===== config.mk =====
export PLATFORM = ihp-sg13g2
export DESIGN_NAME = pattern_frame_ctrl_flat
export DESIGN_NICKNAME = d
export VERILOG_FILES = /design/src/rtl/pattern_frame_if.sv /design/src/rtl/pattern_frame_ctrl.sv /design/src/flat_wrapper.sv
export SDC_FILE = /design/constraint.sdc
export NUM_CORES = 1
export LEC_CHECK = 0
export BUFFER_PORTS_ARGS = -buffer_cell sg13g2_buf_2
export CAP_MARGIN = 30
export CORE_UTILIZATION = 31
export DETAILED_ROUTE_END_ITERATION = 16
export GPL_ROUTABILITY_DRIVEN = 1
export HOLD_SLACK_MARGIN = 0.08
export PLACE_DENSITY = 0.49
export RECOVER_POWER = 50
export SKIP_CTS_REPAIR_TIMING = 1
export SKIP_LAST_GASP = 1
export SLEW_MARGIN = 10
export SYNTH_ARGS = -nofsm -noshare
export SYNTH_HDL_FRONTEND = slang
export SYNTH_SLANG_ARGS = --single-unit
export TNS_END_PERCENT = 1

===== constraint.sdc =====
create_clock -name clk -period 1.82 [get_ports clk]
set_input_delay 0.364 -clock clk [delete_from_list [all_inputs] [get_ports clk]]
set_output_delay 0.364 -clock clk [all_outputs]
set_load 0.01 [all_outputs]

===== src/rtl/pattern_frame_if.sv =====
// Control, status and line-counter hookup between the frame controller and its neighbours.
// The slave side belongs to pattern_frame_ctrl. The master side drives start/stop/mode and returns end_frame.
interface pattern_frame_if #(
  parameter int PIX_PER_LINE = 32,
  parameter int FRAME_CNT_W  = 8
);
  localparam int PIX_W = $clog2(PIX_PER_LINE);

  logic                   start;
  logic                   stop;
  logic                   continuous;
  logic [2:0]             pat_sel_in;
  logic                   end_frame;
  logic                   line_cnt_enb;
  logic                   new_line;
  logic                   pix_valid;
  logic [PIX_W-1:0]       pix_x;
  logic [2:0]             pat_sel;
  logic                   busy;
  logic                   frame_done;
  logic [FRAME_CNT_W-1:0] frame_cnt;

  modport master (
    output start, stop, continuous, pat_sel_in, end_frame,
    input  line_cnt_enb, new_line, pix_valid, pix_x, pat_sel, busy, frame_done, frame_cnt
  );

  modport slave (
    input  start, stop, continuous, pat_sel_in, end_frame,
    output line_cnt_enb, new_line, pix_valid, pix_x, pat_sel, busy, frame_done, frame_cnt
  );
endinterface


===== src/rtl/pattern_frame_ctrl.sv =====
// Frame timing controller: sequences pixels within a line and lines within a frame.
// It drives an external line counter, and every output comes directly from a flop.
module pattern_frame_ctrl #(
  parameter int PIX_PER_LINE = 32,
  parameter int HBLANK       = 4,
  parameter int FRAME_CNT_W  = 8
) (
  input logic            clk,
  input logic            rst,
  pattern_frame_if.slave bus
);
  localparam int PIX_W = $clog2(PIX_PER_LINE);
  localparam int HB_W  = (HBLANK > 1) ? $clog2(HBLANK) : 1;
  localparam logic [PIX_W-1:0] PIX_LAST = PIX_W'(PIX_PER_LINE - 1);
  localparam logic [HB_W-1:0]  HB_LAST  = HB_W'(HBLANK - 1);

  typedef enum logic [1:0] {
    S_IDLE,
    S_ACTIVE,
    S_HBLANK,
    S_FRAME_END
  } state_t;

  state_t                 state, state_nxt;
  logic [HB_W-1:0]        hb_cnt, hb_cnt_nxt;
  logic                   stop_pend, stop_pend_nxt;
  logic                   line_cnt_enb, line_cnt_enb_nxt;
  logic                   new_line, new_line_nxt;
  logic                   pix_valid, pix_valid_nxt;
  logic [PIX_W-1:0]       pix_x, pix_x_nxt;
  logic [2:0]             pat_sel, pat_sel_nxt;
  logic                   busy, busy_nxt;
  logic                   frame_done, frame_done_nxt;
  logic [FRAME_CNT_W-1:0] frame_cnt, frame_cnt_nxt;

  // The next value of each output is computed here so that the flops present it in the cycle the new state begins.
  always_comb begin
    state_nxt        = state;
    hb_cnt_nxt       = hb_cnt;
    stop_pend_nxt    = stop_pend;
    line_cnt_enb_nxt = line_cnt_enb;
    new_line_nxt     = 1'b0;
    pix_valid_nxt    = 1'b0;
    pix_x_nxt        = pix_x;
    pat_sel_nxt      = pat_sel;
    frame_done_nxt   = 1'b0;
    frame_cnt_nxt    = frame_cnt;

    if (state != S_IDLE && bus.stop) begin
      stop_pend_nxt = 1'b1;
    end

    case (state)
      S_IDLE: begin
        if (bus.start) begin
          state_nxt        = S_ACTIVE;
          pix_x_nxt        = '0;
          pix_valid_nxt    = 1'b1;
          pat_sel_nxt      = bus.pat_sel_in;
          line_cnt_enb_nxt = 1'b1;
          stop_pend_nxt    = bus.stop;
        end
      end

      S_ACTIVE: begin
        if (pix_x == PIX_LAST) begin
          state_nxt  = S_HBLANK;
          pix_x_nxt  = '0;
          hb_cnt_nxt = '0;
        end else begin
          pix_valid_nxt = 1'b1;
          pix_x_nxt     = pix_x + 1'b1;
        end
      end

      S_HBLANK: begin
        if (hb_cnt == HB_LAST) begin
          if (!bus.end_frame) begin
            state_nxt     = S_ACTIVE;
            new_line_nxt  = 1'b1;
            pix_valid_nxt = 1'b1;
            pix_x_nxt     = '0;
          end else begin
            state_nxt        = S_FRAME_END;
            line_cnt_enb_nxt = 1'b0;
            frame_done_nxt   = 1'b1;
            frame_cnt_nxt    = frame_cnt + 1'b1;
          end
        end else begin
          hb_cnt_nxt = hb_cnt + 1'b1;
        end
      end

      S_FRAME_END: begin
        // A pending stop always wins over continuous mode.
        if (stop_pend || !bus.continuous) begin
          state_nxt     = S_IDLE;
          stop_pend_nxt = 1'b0;
        end else begin
          state_nxt        = S_ACTIVE;
          line_cnt_enb_nxt = 1'b1;
          pat_sel_nxt      = bus.pat_sel_in;
          pix_valid_nxt    = 1'b1;
          pix_x_nxt        = '0;
        end
      end

      default: begin
        state_nxt = S_IDLE;
      end
    endcase

    busy_nxt = (state_nxt != S_IDLE);
  end

  // State and output registers. Reset is asynchronous and may land mid-frame.
  always_ff @(posedge clk or posedge rst) begin
    if (rst) begin
      state        <= S_IDLE;
      hb_cnt       <= '0;
      stop_pend    <= 1'b0;
      line_cnt_enb <= 1'b0;
      new_line     <= 1'b0;
      pix_valid    <= 1'b0;
      pix_x        <= '0;
      pat_sel      <= '0;
      busy         <= 1'b0;
      frame_done   <= 1'b0;
      frame_cnt    <= '0;
    end else begin
      state        <= state_nxt;
      hb_cnt       <= hb_cnt_nxt;
      stop_pend    <= stop_pend_nxt;
      line_cnt_enb <= line_cnt_enb_nxt;
      new_line     <= new_line_nxt;
      pix_valid    <= pix_valid_nxt;
      pix_x        <= pix_x_nxt;
      pat_sel      <= pat_sel_nxt;
      busy         <= busy_nxt;
      frame_done   <= frame_done_nxt;
      frame_cnt    <= frame_cnt_nxt;
    end
  end

  assign bus.line_cnt_enb = line_cnt_enb;
  assign bus.new_line     = new_line;
  assign bus.pix_valid    = pix_valid;
  assign bus.pix_x        = pix_x;
  assign bus.pat_sel      = pat_sel;
  assign bus.busy         = busy;
  assign bus.frame_done   = frame_done;
  assign bus.frame_cnt    = frame_cnt;
endmodule


===== src/flat_wrapper.sv =====
// flat-port wrapper written by rule: the top's interface ports become plain ports
module pattern_frame_ctrl_flat 
#(
  parameter int PIX_PER_LINE = 32,
  parameter int HBLANK       = 4,
  parameter int FRAME_CNT_W  = 8
)
  (clk, rst, bus_start, bus_stop, bus_continuous, bus_pat_sel_in, bus_end_frame, bus_line_cnt_enb, bus_new_line, bus_pix_valid, bus_pix_x, bus_pat_sel, bus_busy, bus_frame_done, bus_frame_cnt);
  pattern_frame_if #(.PIX_PER_LINE(PIX_PER_LINE), .FRAME_CNT_W(FRAME_CNT_W)) bus_i ();
  input logic clk;
  input logic rst;
  input wire logic [$bits(bus_i.start)-1:0] bus_start;
  input wire logic [$bits(bus_i.stop)-1:0] bus_stop;
  input wire logic [$bits(bus_i.continuous)-1:0] bus_continuous;
  input wire logic [$bits(bus_i.pat_sel_in)-1:0] bus_pat_sel_in;
  input wire logic [$bits(bus_i.end_frame)-1:0] bus_end_frame;
  output wire logic [$bits(bus_i.line_cnt_enb)-1:0] bus_line_cnt_enb;
  output wire logic [$bits(bus_i.new_line)-1:0] bus_new_line;
  output wire logic [$bits(bus_i.pix_valid)-1:0] bus_pix_valid;
  output wire logic [$bits(bus_i.pix_x)-1:0] bus_pix_x;
  output wire logic [$bits(bus_i.pat_sel)-1:0] bus_pat_sel;
  output wire logic [$bits(bus_i.busy)-1:0] bus_busy;
  output wire logic [$bits(bus_i.frame_done)-1:0] bus_frame_done;
  output wire logic [$bits(bus_i.frame_cnt)-1:0] bus_frame_cnt;
  assign bus_i.start = bus_start;
  assign bus_i.stop = bus_stop;
  assign bus_i.continuous = bus_continuous;
  assign bus_i.pat_sel_in = bus_pat_sel_in;
  assign bus_i.end_frame = bus_end_frame;
  assign bus_line_cnt_enb = bus_i.line_cnt_enb;
  assign bus_new_line = bus_i.new_line;
  assign bus_pix_valid = bus_i.pix_valid;
  assign bus_pix_x = bus_i.pix_x;
  assign bus_pat_sel = bus_i.pat_sel;
  assign bus_busy = bus_i.busy;
  assign bus_frame_done = bus_i.frame_done;
  assign bus_frame_cnt = bus_i.frame_cnt;
  pattern_frame_ctrl #(.PIX_PER_LINE(PIX_PER_LINE), .HBLANK(HBLANK), .FRAME_CNT_W(FRAME_CNT_W)) u_core (.clk(clk), .rst(rst), .bus(bus_i));
endmodule

==> metrics, run 1 <==
RR Startpoint u_core.state[0]$_DFF_PP0_; Min-Delay Endpoint u_core.bus.frame_cnt[7]$_DFFE_PP0P_; CP Launch Type flip-flop; Layout Skew 3.59 ps; die area 0.0139 mm2; cell taking the most area after synthesis dfrbpq_1; FMAX 846 MHz; vias 894; clock sink total 26; worst-margin pin slew 367 ps; fraction of layout cells with a size suffix above 1 0.159; final setup violation count 0; RR Endpoint u_core.bus.pix_x[2]$_DFFE_PP0P_; crit path kind flip-flop to flip-flop; CP Capture Type flip-flop; Seq cells post-synth 26; RSZ-0062 raised after global routing no; Yosys cell types 26; HP Class flip-flop to flip-flop; Metal3 Routed Length 1510 um; Critical Path, Cell by Cell buf_1 > and2_1 > a221oi_1 > nor2b_1 > o21ai_1; PwrDens 645 mW/mm2; setup tns final 0 ps; Inserted Diodes 0; crit path buf inv count 1; Root Buffer buf_4; Clock Latency Late Sink 190 ps; fin nets 154; Placer Congestion 0.466; Reg2Reg Setup Slack 640 ps; WP depth 5; die height 118 um; num ports 30; Routed WL 3520 um; number of global-route vias before repair 920; post-synth net total 115; CTS H-tree depth 2; Inst Count DP 138; CTS tree built; Mapped Area 0.00213 mm2; Final Non-Filler Cells 145; maximum vdd ir drop 3350 uV; sequential share of the synthesized area 0.597; CP top delay family compound AO/OA/AOI/OAI gates; WP data required 1900 ps; status finished clean; count leader, synth dfrbpq_1; Syn Inst Count 106; leakage power 266 nW; Die Wd 118 um; Worst Path Max Fanout 7; Synth area leaders dfrbpq_1, xnor2_1, a21oi_1; post-route ant nets 0; TritonCTS Buffers 5; Final Hold Vio Count 0; MaxCap Viol Count 0; DRC errors left 0; Top Layer Used Metal4; DRT iter0 DRCs 80; worst hold path stage count 1; Final Cycle Share 0.649; max-fanout violation count 0; R2R cell count 5; routed vias/inst 6.17; Longest Clk Path Bufs 2; delay of the slowest cell on the worst path 350 ps; Primary FF master, synth dfrbpq_1; CP max-delay cell a221oi_1; length of the first detailed-routing pass in iterations 4; synth warn 1; WP data arrival 1260 ps; core area 0.00655 mm2; Rows 21; clock-pin slew on the worst setup and hold paths 50 ps; Yosys top cell area share 0.597; Starting Density 0.326; All-Layer GR Usage 0.0374; fin util 0.370; min Tclk post-route 1180 ps; pre-CTS setup slack 521 ps; post-synthesis average cell area 20.1 um2; Avg WL per Cell 24.3 um; # port buffers 29; antenna violations before repair 0; final HPWL from detailed placement 2740 um; area grow syn2layout 13.7%; setup slack after layout 638 ps; largest net degree at the start of global routing 9; hold_sp u_core.bus.frame_cnt[7]$_DFFE_PP0P_; Metal4 wire length 59 um; first-pass GRT wire length 5720 um; Slew Limit Fails 0; total grt overflow 0; # Taps 0; Tot Pwr 0.00156 W; Max-slew headroom 0.853; synth cell count leaders dfrbpq_1, nand2_1, a21oi_1; WL Metal2 1950 um; Layout fillers 433
[power breakdown]
part / switching [W] / internal (W) / total (W)
combinational: 0.000167 / 0.000144 / 0.000311
clock: 0.000121 / 0.000105 / 0.000226
sequential: 0.0000774 / 0.000950 / 0.00103
[logic make-up (layout without fill, tap and decap cells)]
family / count (synthesis) / in the layout / share of synthesized area
XOR/XNOR: 8 / 8 / 0.0544
AND/OR/NAND/NOR: 40 / 40 / 0.184
AO/OA/AOI/OAI: 19 / 19 / 0.0884
flip-flops: 26 / 26 / 0.597
multiplexers: 3 / 3 / 0.0255
buffers and inverters: 10 / 49 / 0.0510
[how the worst max path moves through the flow]
stage	start	to	slack, ps
final	u_core.state[0]$_DFF_PP0_	u_core.bus.pix_x[2]$_DFFE_PP0P_	640
after global routing	u_core.state[0]$_DFF_PP0_	u_core.bus.pix_x[2]$_DFFE_PP0P_	520
after CTS	u_core.state[0]$_DFF_PP0_	u_core.bus.pix_x[2]$_DFFE_PP0P_	640
after detailed placement	bus_end_frame	u_core.bus.pix_x[2]$_DFFE_PP0P_	520
after global placement	bus_end_frame	u_core.bus.pix_x[2]$_DFFE_PP0P_	560
after floorplan	bus_end_frame	u_core.bus.pix_x[2]$_DFFE_PP0P_	770
[registers in the layout, summed over array words and instances (netlist names)]
| name | cells |
|---|---|
| u_core.bus.new_line | 1 |
| u_core.bus.line_cnt_enb | 1 |
| u_core.bus.pat_sel | 3 |
| u_core.bus.pix_x | 5 |
| u_core.bus.busy | 1 |
| u_core.hb_cnt | 2 |
| u_core.bus.frame_done | 1 |
| u_core.state | 2 |
| u_core.bus.frame_cnt | 8 |
| u_core.bus.pix_valid | 1 |
| u_core.stop_pend | 1 |
[final cells by class]
type,instances,area (um2),share of cell area
Clock buffer,5,72.6,0.0299
Timing Repair Buffer,35,281,0.116
Clock inverter,2,10.9,0.00449
Inverter,7,38.1,0.0157
Sequential cell,26,1270,0.525
Multi-Input combinational cell,70,749,0.309
[cells in the final DEF (no fill, tap or decap), types with 3 or more instances in the layout]
master and instances:
o21ai_1 7, xnor2_1 6, mux2_1 3, nand2_1 9, nand2b_1 3, dfrbpq_1 26, nor2b_1 4, a21oi_1 8
nand3_1 5, inv_1 9, buf_4 5, buf_2 15, nand4_1 5, buf_1 20
[layer usage]
metal | GRT usage | vias up
Metal5 | 0 | -
Metal4 | 0 | 0
Metal3 | 0.0555 | 16
Metal2 | 0.0995 | 411
Metal1 | - | 467
[worst register-to-register path: stages, from the launching register on]
cell	delay, ps
dfrbpq_1	200
buf_1	140
and2_1	130
a221oi_1	350
nor2b_1	190
o21ai_1	60
[per-stage QoR]
step	instance area, um2	hold WS (ps)
finish	2430	286
CTS	2450	288
detailed placement	2370	271
global placement	2370	270
floorplan	2130	286
global route	2430	309
(Power assumes the default switching activity.)
==> inputs of run 2 (changes only) <==
--- a/config.mk
+++ b/config.mk
@@ -5,13 +5,14 @@
 export SDC_FILE = /design/constraint.sdc
 export NUM_CORES = 1
 export LEC_CHECK = 0
+export ABC_AREA = 1
 export BUFFER_PORTS_ARGS = -buffer_cell sg13g2_buf_2
 export CAP_MARGIN = 30
 export CORE_UTILIZATION = 31
 export DETAILED_ROUTE_END_ITERATION = 16
 export GPL_ROUTABILITY_DRIVEN = 1
 export HOLD_SLACK_MARGIN = 0.08
-export PLACE_DENSITY = 0.49
+export PLACE_DENSITY = 0.5
 export RECOVER_POWER = 50
 export SKIP_CTS_REPAIR_TIMING = 1
 export SKIP_LAST_GASP = 1
==> constraint.sdc (replaced) <==
create_clock -name clk -period 1.2 [get_ports clk]
set_input_delay 0.24 -clock clk [delete_from_list [all_inputs] [get_ports clk]]
set_output_delay 0.24 -clock clk [all_outputs]
set_load 0.01 [all_outputs]
==> run 2 against run 1 <==
Net effect:
- area after synthesis shrank 3.1%
- clock skew shrank 0.87 ps
- combinational power grew 36%
- critical path depth is the same
- global-route usage grew 0.28 points
- design area grew 0.60%
- total power grew 44%
- die area shrank 2.2%
- largest cell class unchanged
- highest routed layer unchanged
==> metrics, run 2 <==
Top Registers u_core.bus.frame_cnt: 8 flops, u_core.bus.pix_x: 5 flops, u_core.bus.pat_sel: 3 flops; total grt overflow 0 (unchanged); Die Wd 117 um (-1.1%); most common cell after layout, fill and taps aside dfrbpq_1; clock-pin slew on the worst setup and hold paths 50 ps (about the same); Yosys cell types 16 (-38%); final instance area 0.00244 mm2 (+0.60%); Syn Inst Count 119 (+12%); cell internal pwr 0.00175 W (+46%); post-route ant nets 0 (unchanged); WP data arrival 1060 ps (-200 ps); status finished clean; All-Layer GR Usage 0.0401 (+0.00276); Final Hold Vio Count 0 (unchanged); Root Buffer buf_4; Max-slew headroom 0.886 (+0.0328); CTS tree built; post-synth net total 128 (+11%); antenna violations before repair 0 (unchanged); Sequential Power Share 0.658 (about the same); Top Layer Used Metal4; CP Capture Type flip-flop; TritonCTS Buffers 5 (unchanged); fraction of layout cells with a size suffix above 1 0.174 (+0.0153); Comb power frac 0.188 (-0.011); Primary FF master, synth dfrbpq_1; Slew Limit Fails 0 (unchanged); min Tclk post-route 980 ps (-202 ps); Placer Congestion 0.512 (+9.9%); Mapped Area 0.00207 mm2 (-3.1%); # Taps 0 (unchanged); count leader, synth dfrbpq_1; RSZ-0062 raised after global routing no; FMAX 1020 MHz (+21%); fin nets 170 (+10%); PwrDens 923 mW/mm2 (+43%); core area 0.00644 mm2 (-1.7%); first-pass GRT wire length 5850 um (+2.3%); Seq cells post-synth 26 (unchanged); final HPWL from detailed placement 2840 um (+3.7%); num ports 30 (unchanged); HP Class input pin to flip-flop; final setup violation count 0 (unchanged); area grow syn2layout 18.1%; DRT iter0 DRCs 54 (-33%); Clock Latency Late Sink 190 ps (about the same); post-synthesis average cell area 17.4 um2 (-14%); length of the first detailed-routing pass in iterations 4 (unchanged); # port buffers 29 (unchanged); placed inst area 0.00237 mm2 (+0.15%); synth warn 1 (unchanged); sw frac 0.224 (-0.00956); fin util 0.379 (+0.00882); DRC errors left 0 (unchanged); maximum vdd ir drop 6280 uV (+87%); Rows 21 (unchanged); Layout Skew 2.72 ps (-0.873 ps); vias 866 (-3.1%); Inserted Diodes 0 (unchanged); Synth area leaders dfrbpq_1, nand2_1, nand3_1; crit path kind flip-flop to flip-flop; clock sink total 26 (unchanged); Longest Clk Path Bufs 2 (unchanged); leakage power 257 nW (-3.2%); WP data required 1280 ps (-620 ps); Routed WL 3560 um (+1.1%); Clk network pwr share 0.154 (+0.009); Starting Density 0.321 (-0.00465); sequential share of the synthesized area 0.616 (+0.0194); Metal3 Routed Length 1540 um (+2.3%); Final Cycle Share 0.816 (+0.167); Largest register FFs 8 (unchanged); Net Sw Power 0.000505 W (+38%); MaxCap Viol Count 0 (unchanged); Biggest register u_core.bus.frame_cnt; worst-margin pin slew 285 ps (-82.2 ps); synth cell count leaders dfrbpq_1, nand2_1, inv_1; routed vias/inst 5.38 (-13%); setup tns final 0 ps (unchanged); die height 117 um (-1.1%); Worst Path Max Fanout 6 (-1); die area 0.0136 mm2 (-2.2%); WL Metal2 1990 um (+2.2%); Yosys top cell area share 0.616 (+0.0194); max-fanout violation count 0 (unchanged); number of global-route vias before repair 942 (+2.4%); CP Launch Type flip-flop; Avg WL per Cell 22.1 um (-9.0%); cell taking the most area after synthesis dfrbpq_1; most frequent cells in the layout dfrbpq_1, nand2_1, inv_1, buf_2, buf_1; largest net degree at the start of global routing 9 (unchanged); Metal4 wire length 21 um (-64%); CTS H-tree depth 2 (unchanged)
## run 2: cell count changes in the layout (fill, tap and decap cells not counted), moves of 2 or more
cell / change
nand2_1: +12
inv_1: +11
nand3_1: +6
nor2_1: +6
buf_1: -5
buf_2: +5
nand4_1: -4
a221oi_1: -2
and2_1: -2
nand3b_1: -2
nor2_2: +2
nor2b_1: -2
nor2b_2: -2
## run 2: final cells by class
class                   instances  area, um2
inverters                      19        109
clock buffers                   5       72.6
repair buffers                 35        290
flip-flops and latches         26       1270
multi-input cells              74        684
fillers                       428       4000
clock inverters                 2       10.9
## run 2: worst paths after layout
path,slack [ps],startpoint,depth (start not counted),end
min reg2reg,300,u_core.hb_cnt[1]$_DFFE_PP0P_,2,u_core.hb_cnt[1]$_DFFE_PP0P_
max reg2reg,220,u_core.bus.pix_x[0]$_DFFE_PP0P_,5,u_core.bus.pix_valid$_DFF_PP0_
min in group asynchronous,340,rst,2,u_core.bus.frame_cnt[5]$_DFFE_PP0P_
max,220,u_core.bus.pix_x[0]$_DFFE_PP0P_,5,u_core.bus.pix_valid$_DFF_PP0_
max in group asynchronous,560,rst,3,u_core.bus.frame_cnt[2]$_DFFE_PP0P_
min,190,bus_end_frame,2,u_core.bus.new_line$_DFF_PP0_
## run 2: cell families (layout without fill, tap and decap cells)
group,Yosys count,in the layout,synth area share
simple gates,50,50,0.197
mux,3,3,0.0263
compound gates,15,15,0.0658
xor+xnor,6,6,0.0421
buf+inv,19,61,0.0527
flops,26,26,0.616
## run 2: metrics by stage
step,setup WS [ps],hold WS [ps],total power (W),cells
3_3_place_gp,209,283,0.00195,154
6_report,220,193,0.00225,161
2_1_floorplan,305,268,0.00176,119
3_5_place_dp,187,287,0.00195,154
4_1_cts,219,184,0.00230,161
5_1_grt,98.3,189,0.00238,161
## run 2: metal layers
layer   vias up  GRT usage
Metal5        -          0
Metal4        0          0
Metal3        4     0.0624
Metal2      375      0.103
Metal1      487          -
## run 2: power by group through the flow
stage	logic (W)	registers [W]	clock network [W]
after floorplan	0.000236	0.00152	0
after global placement	0.000449	0.00150	0
after detailed placement	0.000446	0.00150	0
after CTS	0.000453	0.00148	0.000360
after global routing	0.000483	0.00150	0.000397
final	0.000424	0.00148	0.000347
## run 2: worst max-delay path, stage by stage, from the launching register on
cell	delay, ps
dfrbpq_1	230
nand3_1	160
nor2_1	170
a21oi_1	120
nor2_1	120
nand2b_1	70
==> inputs of run 3 (changes only) <==
--- a/config.mk
+++ b/config.mk
@@ -5,14 +5,14 @@
 export SDC_FILE = /design/constraint.sdc
 export NUM_CORES = 1
 export LEC_CHECK = 0
-export ABC_AREA = 1
+export ABC_AREA = 0
 export BUFFER_PORTS_ARGS = -buffer_cell sg13g2_buf_2
 export CAP_MARGIN = 30
 export CORE_UTILIZATION = 31
 export DETAILED_ROUTE_END_ITERATION = 16
 export GPL_ROUTABILITY_DRIVEN = 1
 export HOLD_SLACK_MARGIN = 0.08
-export PLACE_DENSITY = 0.5
+export PLACE_DENSITY = 0.51
 export RECOVER_POWER = 50
 export SKIP_CTS_REPAIR_TIMING = 1
 export SKIP_LAST_GASP = 1
==> constraint.sdc (replaced) <==
create_clock -name clk -period 0.8 [get_ports clk]
set_input_delay 0.16 -clock clk [delete_from_list [all_inputs] [get_ports clk]]
set_output_delay 0.16 -clock clk [all_outputs]
set_load 0.01 [all_outputs]
==> run 3 against run 2 <==
Net effect:
- the flow now finishes with violations (setup timing)
- die area rose by 2.3%
- utilization is 3.6 points higher
- sequential power is 55% higher
==> metrics, run 3 (synthesis gave the netlist of run 1 again) <==
antenna violations before repair 0 (unchanged); fraction of layout cells with a size suffix above 1 0.244 (+0.0705); DRT iter0 DRCs 59 (+9.3%); Root Buffer buf_4; PwrDens 1380 mW/mm2 (+50%); Tot Pwr 0.00376 W (+67%); placed inst area 0.00266 mm2 (+12%); area grow syn2layout 27.4%; setup slack after layout -219 ps (-440 ps); # Taps 0 (unchanged); Biggest register u_core.bus.frame_cnt; MaxCap Viol Count 0 (unchanged); status finished with violations; DRC errors left 0 (unchanged); Avg WL per Cell 22.1 um (+0.11%); Longest Clk Path Bufs 2 (unchanged); max-fanout violation count 0 (unchanged); TritonCTS Buffers 5 (unchanged); number of global-route vias before repair 1027 (+9.0%); vias 1021 (+18%); die height 118 um (+1.1%); CP Capture Type flip-flop; WP data arrival 1090 ps (+30 ps); first-pass GRT wire length 6450 um (+10%); failing checks setup timing; Starting Density 0.326 (+0.00465); Sequential Power Share 0.609 (-0.049); Die Wd 118 um (+1.1%); # port buffers 29 (unchanged); Inserted Diodes 0 (unchanged); pre-CTS setup slack -210 ps (-397 ps); most common cell after layout, fill and taps aside buf_1; clock-pin slew on the worst setup and hold paths 50 ps (about the same); num ports 30 (unchanged); total grt overflow 0 (unchanged); largest net degree at the start of global routing 9 (unchanged); FMAX 981 MHz (-3.9%); RR Endpoint u_core.bus.frame_cnt[5]$_DFFE_PP0P_; Final Hold Vio Count 0 (unchanged); CP Launch Type flip-flop; clock sink total 26 (unchanged); final setup violation count 22 (+22); cell internal pwr 0.00288 W (+64%); final instance area 0.00272 mm2 (+11%); length of the first detailed-routing pass in iterations 4 (unchanged); Layout fillers 409 (-4.4%); Layout Skew 2.72 ps (+0.00420 ps); Comb power frac 0.258 (+0.070); WP data required 870 ps (-410 ps); sw frac 0.235 (+0.0115); Placer Congestion 0.478 (-6.7%); fin nets 189 (+11%); RSZ-0062 raised after global routing yes; hold_sp bus_stop; CTS H-tree depth 2 (unchanged); core area 0.00655 mm2 (+1.8%); crit path kind flip-flop to flip-flop; die area 0.0139 mm2 (+2.3%); Worst Path Max Fanout 4 (-2); leakage power 252 nW (-1.9%); Top Registers u_core.bus.frame_cnt: 8 flops, u_core.bus.pix_x: 5 flops, u_core.bus.pat_sel: 3 flops; RR Startpoint u_core.bus.frame_cnt[1]$_DFFE_PP0P_; Net Sw Power 0.000885 W (+75%); Slew Limit Fails 0 (unchanged); Routed WL 3980 um (+12%); final HPWL from detailed placement 3180 um (+12%); fin util 0.415 (+0.0357); Largest register FFs 8 (unchanged); worst hold path stage count 3 (+1); R2R cell count 5 (unchanged); Final Cycle Share 1.27 (+0.458); HP Class input pin to flip-flop; routed vias/inst 5.67 (+5.5%); All-Layer GR Usage 0.0417 (+0.00159); Reg2Reg Setup Slack -220 ps (-440 ps); min Tclk post-route 1020 ps (+39.7 ps); most frequent cells in the layout buf_1, buf_2, dfrbpq_1; Max-slew headroom 0.909 (+0.0224); worst-margin pin slew 229 ps (-56.1 ps); Rows 21 (unchanged); Clock Latency Late Sink 190 ps (about the same); post-route ant nets 0 (unchanged); maximum vdd ir drop 12700 uV (+100%); Min-Delay Endpoint u_core.stop_pend$_DFF_PP0_; Clk network pwr share 0.133 (-0.021); CTS tree built
==> run 3: worst max-delay path by stage <==
| stage | start | endpoint | slack [ps] | cells past startpoint |
|---|---|---|---|---|
| after floorplan | u_core.state[1]$_DFF_PP0_ | u_core.bus.frame_cnt[2]$_DFFE_PP0P_ | -160 | 6 |
| after global placement | bus_end_frame | u_core.bus.pix_x[2]$_DFFE_PP0P_ | -170 | 6 |
| after detailed placement | bus_end_frame | u_core.bus.frame_cnt[4]$_DFFE_PP0P_ | -210 | 6 |
| after CTS | u_core.bus.frame_cnt[2]$_DFFE_PP0P_ | u_core.bus.frame_cnt[4]$_DFFE_PP0P_ | -220 | 5 |
| after global routing | u_core.bus.frame_cnt[1]$_DFFE_PP0P_ | u_core.bus.frame_cnt[5]$_DFFE_PP0P_ | -320 | 5 |
| final | u_core.bus.frame_cnt[1]$_DFFE_PP0P_ | u_core.bus.frame_cnt[5]$_DFFE_PP0P_ | -220 | 5 |
==> run 3: power by group through the flow <==
stage | Clock [W] | Sequential (W) | Combinational, W
floorplan | 0 | 0.00237 | 0.000439
global placement | 0 | 0.00231 | 0.000956
detailed placement | 0 | 0.00232 | 0.000984
CTS | 0.000527 | 0.00229 | 0.000995
global route | 0.000575 | 0.00231 | 0.00108
finish | 0.000500 | 0.00229 | 0.000972
==> run 3: layer usage <==
metal | track usage | up-vias | wire (um)
Metal1 | - | 541 | -
Metal2 | 0.104 | 456 | 2080
Metal3 | 0.0671 | 24 | 1820
Metal4 | 0 | 0 | 88
Metal5 | 0 | - | 0
==> run 3: final cells by class <==
cell class	instances	area, um2	share of cell area
clock inverter	2	10.9	0.00401
inverter	7	38.1	0.0140
timing repair buffer	70	566	0.208
multi-input combinational	70	751	0.276
sequential	26	1280	0.471
clock buffer	5	72.6	0.0267
==> run 3: metrics by stage <==
step	std cells	TNS (ps)	hold WS (ps)
finish	180	-3020	162
global route	180	-4930	146
CTS	178	-2970	156
detailed placement	171	-2640	272
global placement	171	-2330	269
floorplan	106	-1630	220
==> run 3: critical path, cell delays in order, from the launching register on <==
cell      delay (ps)
dfrbpq_2         200
nand4_1          160
nor4_2           210
buf_1            120
nand3_1          100
xnor2_1          120
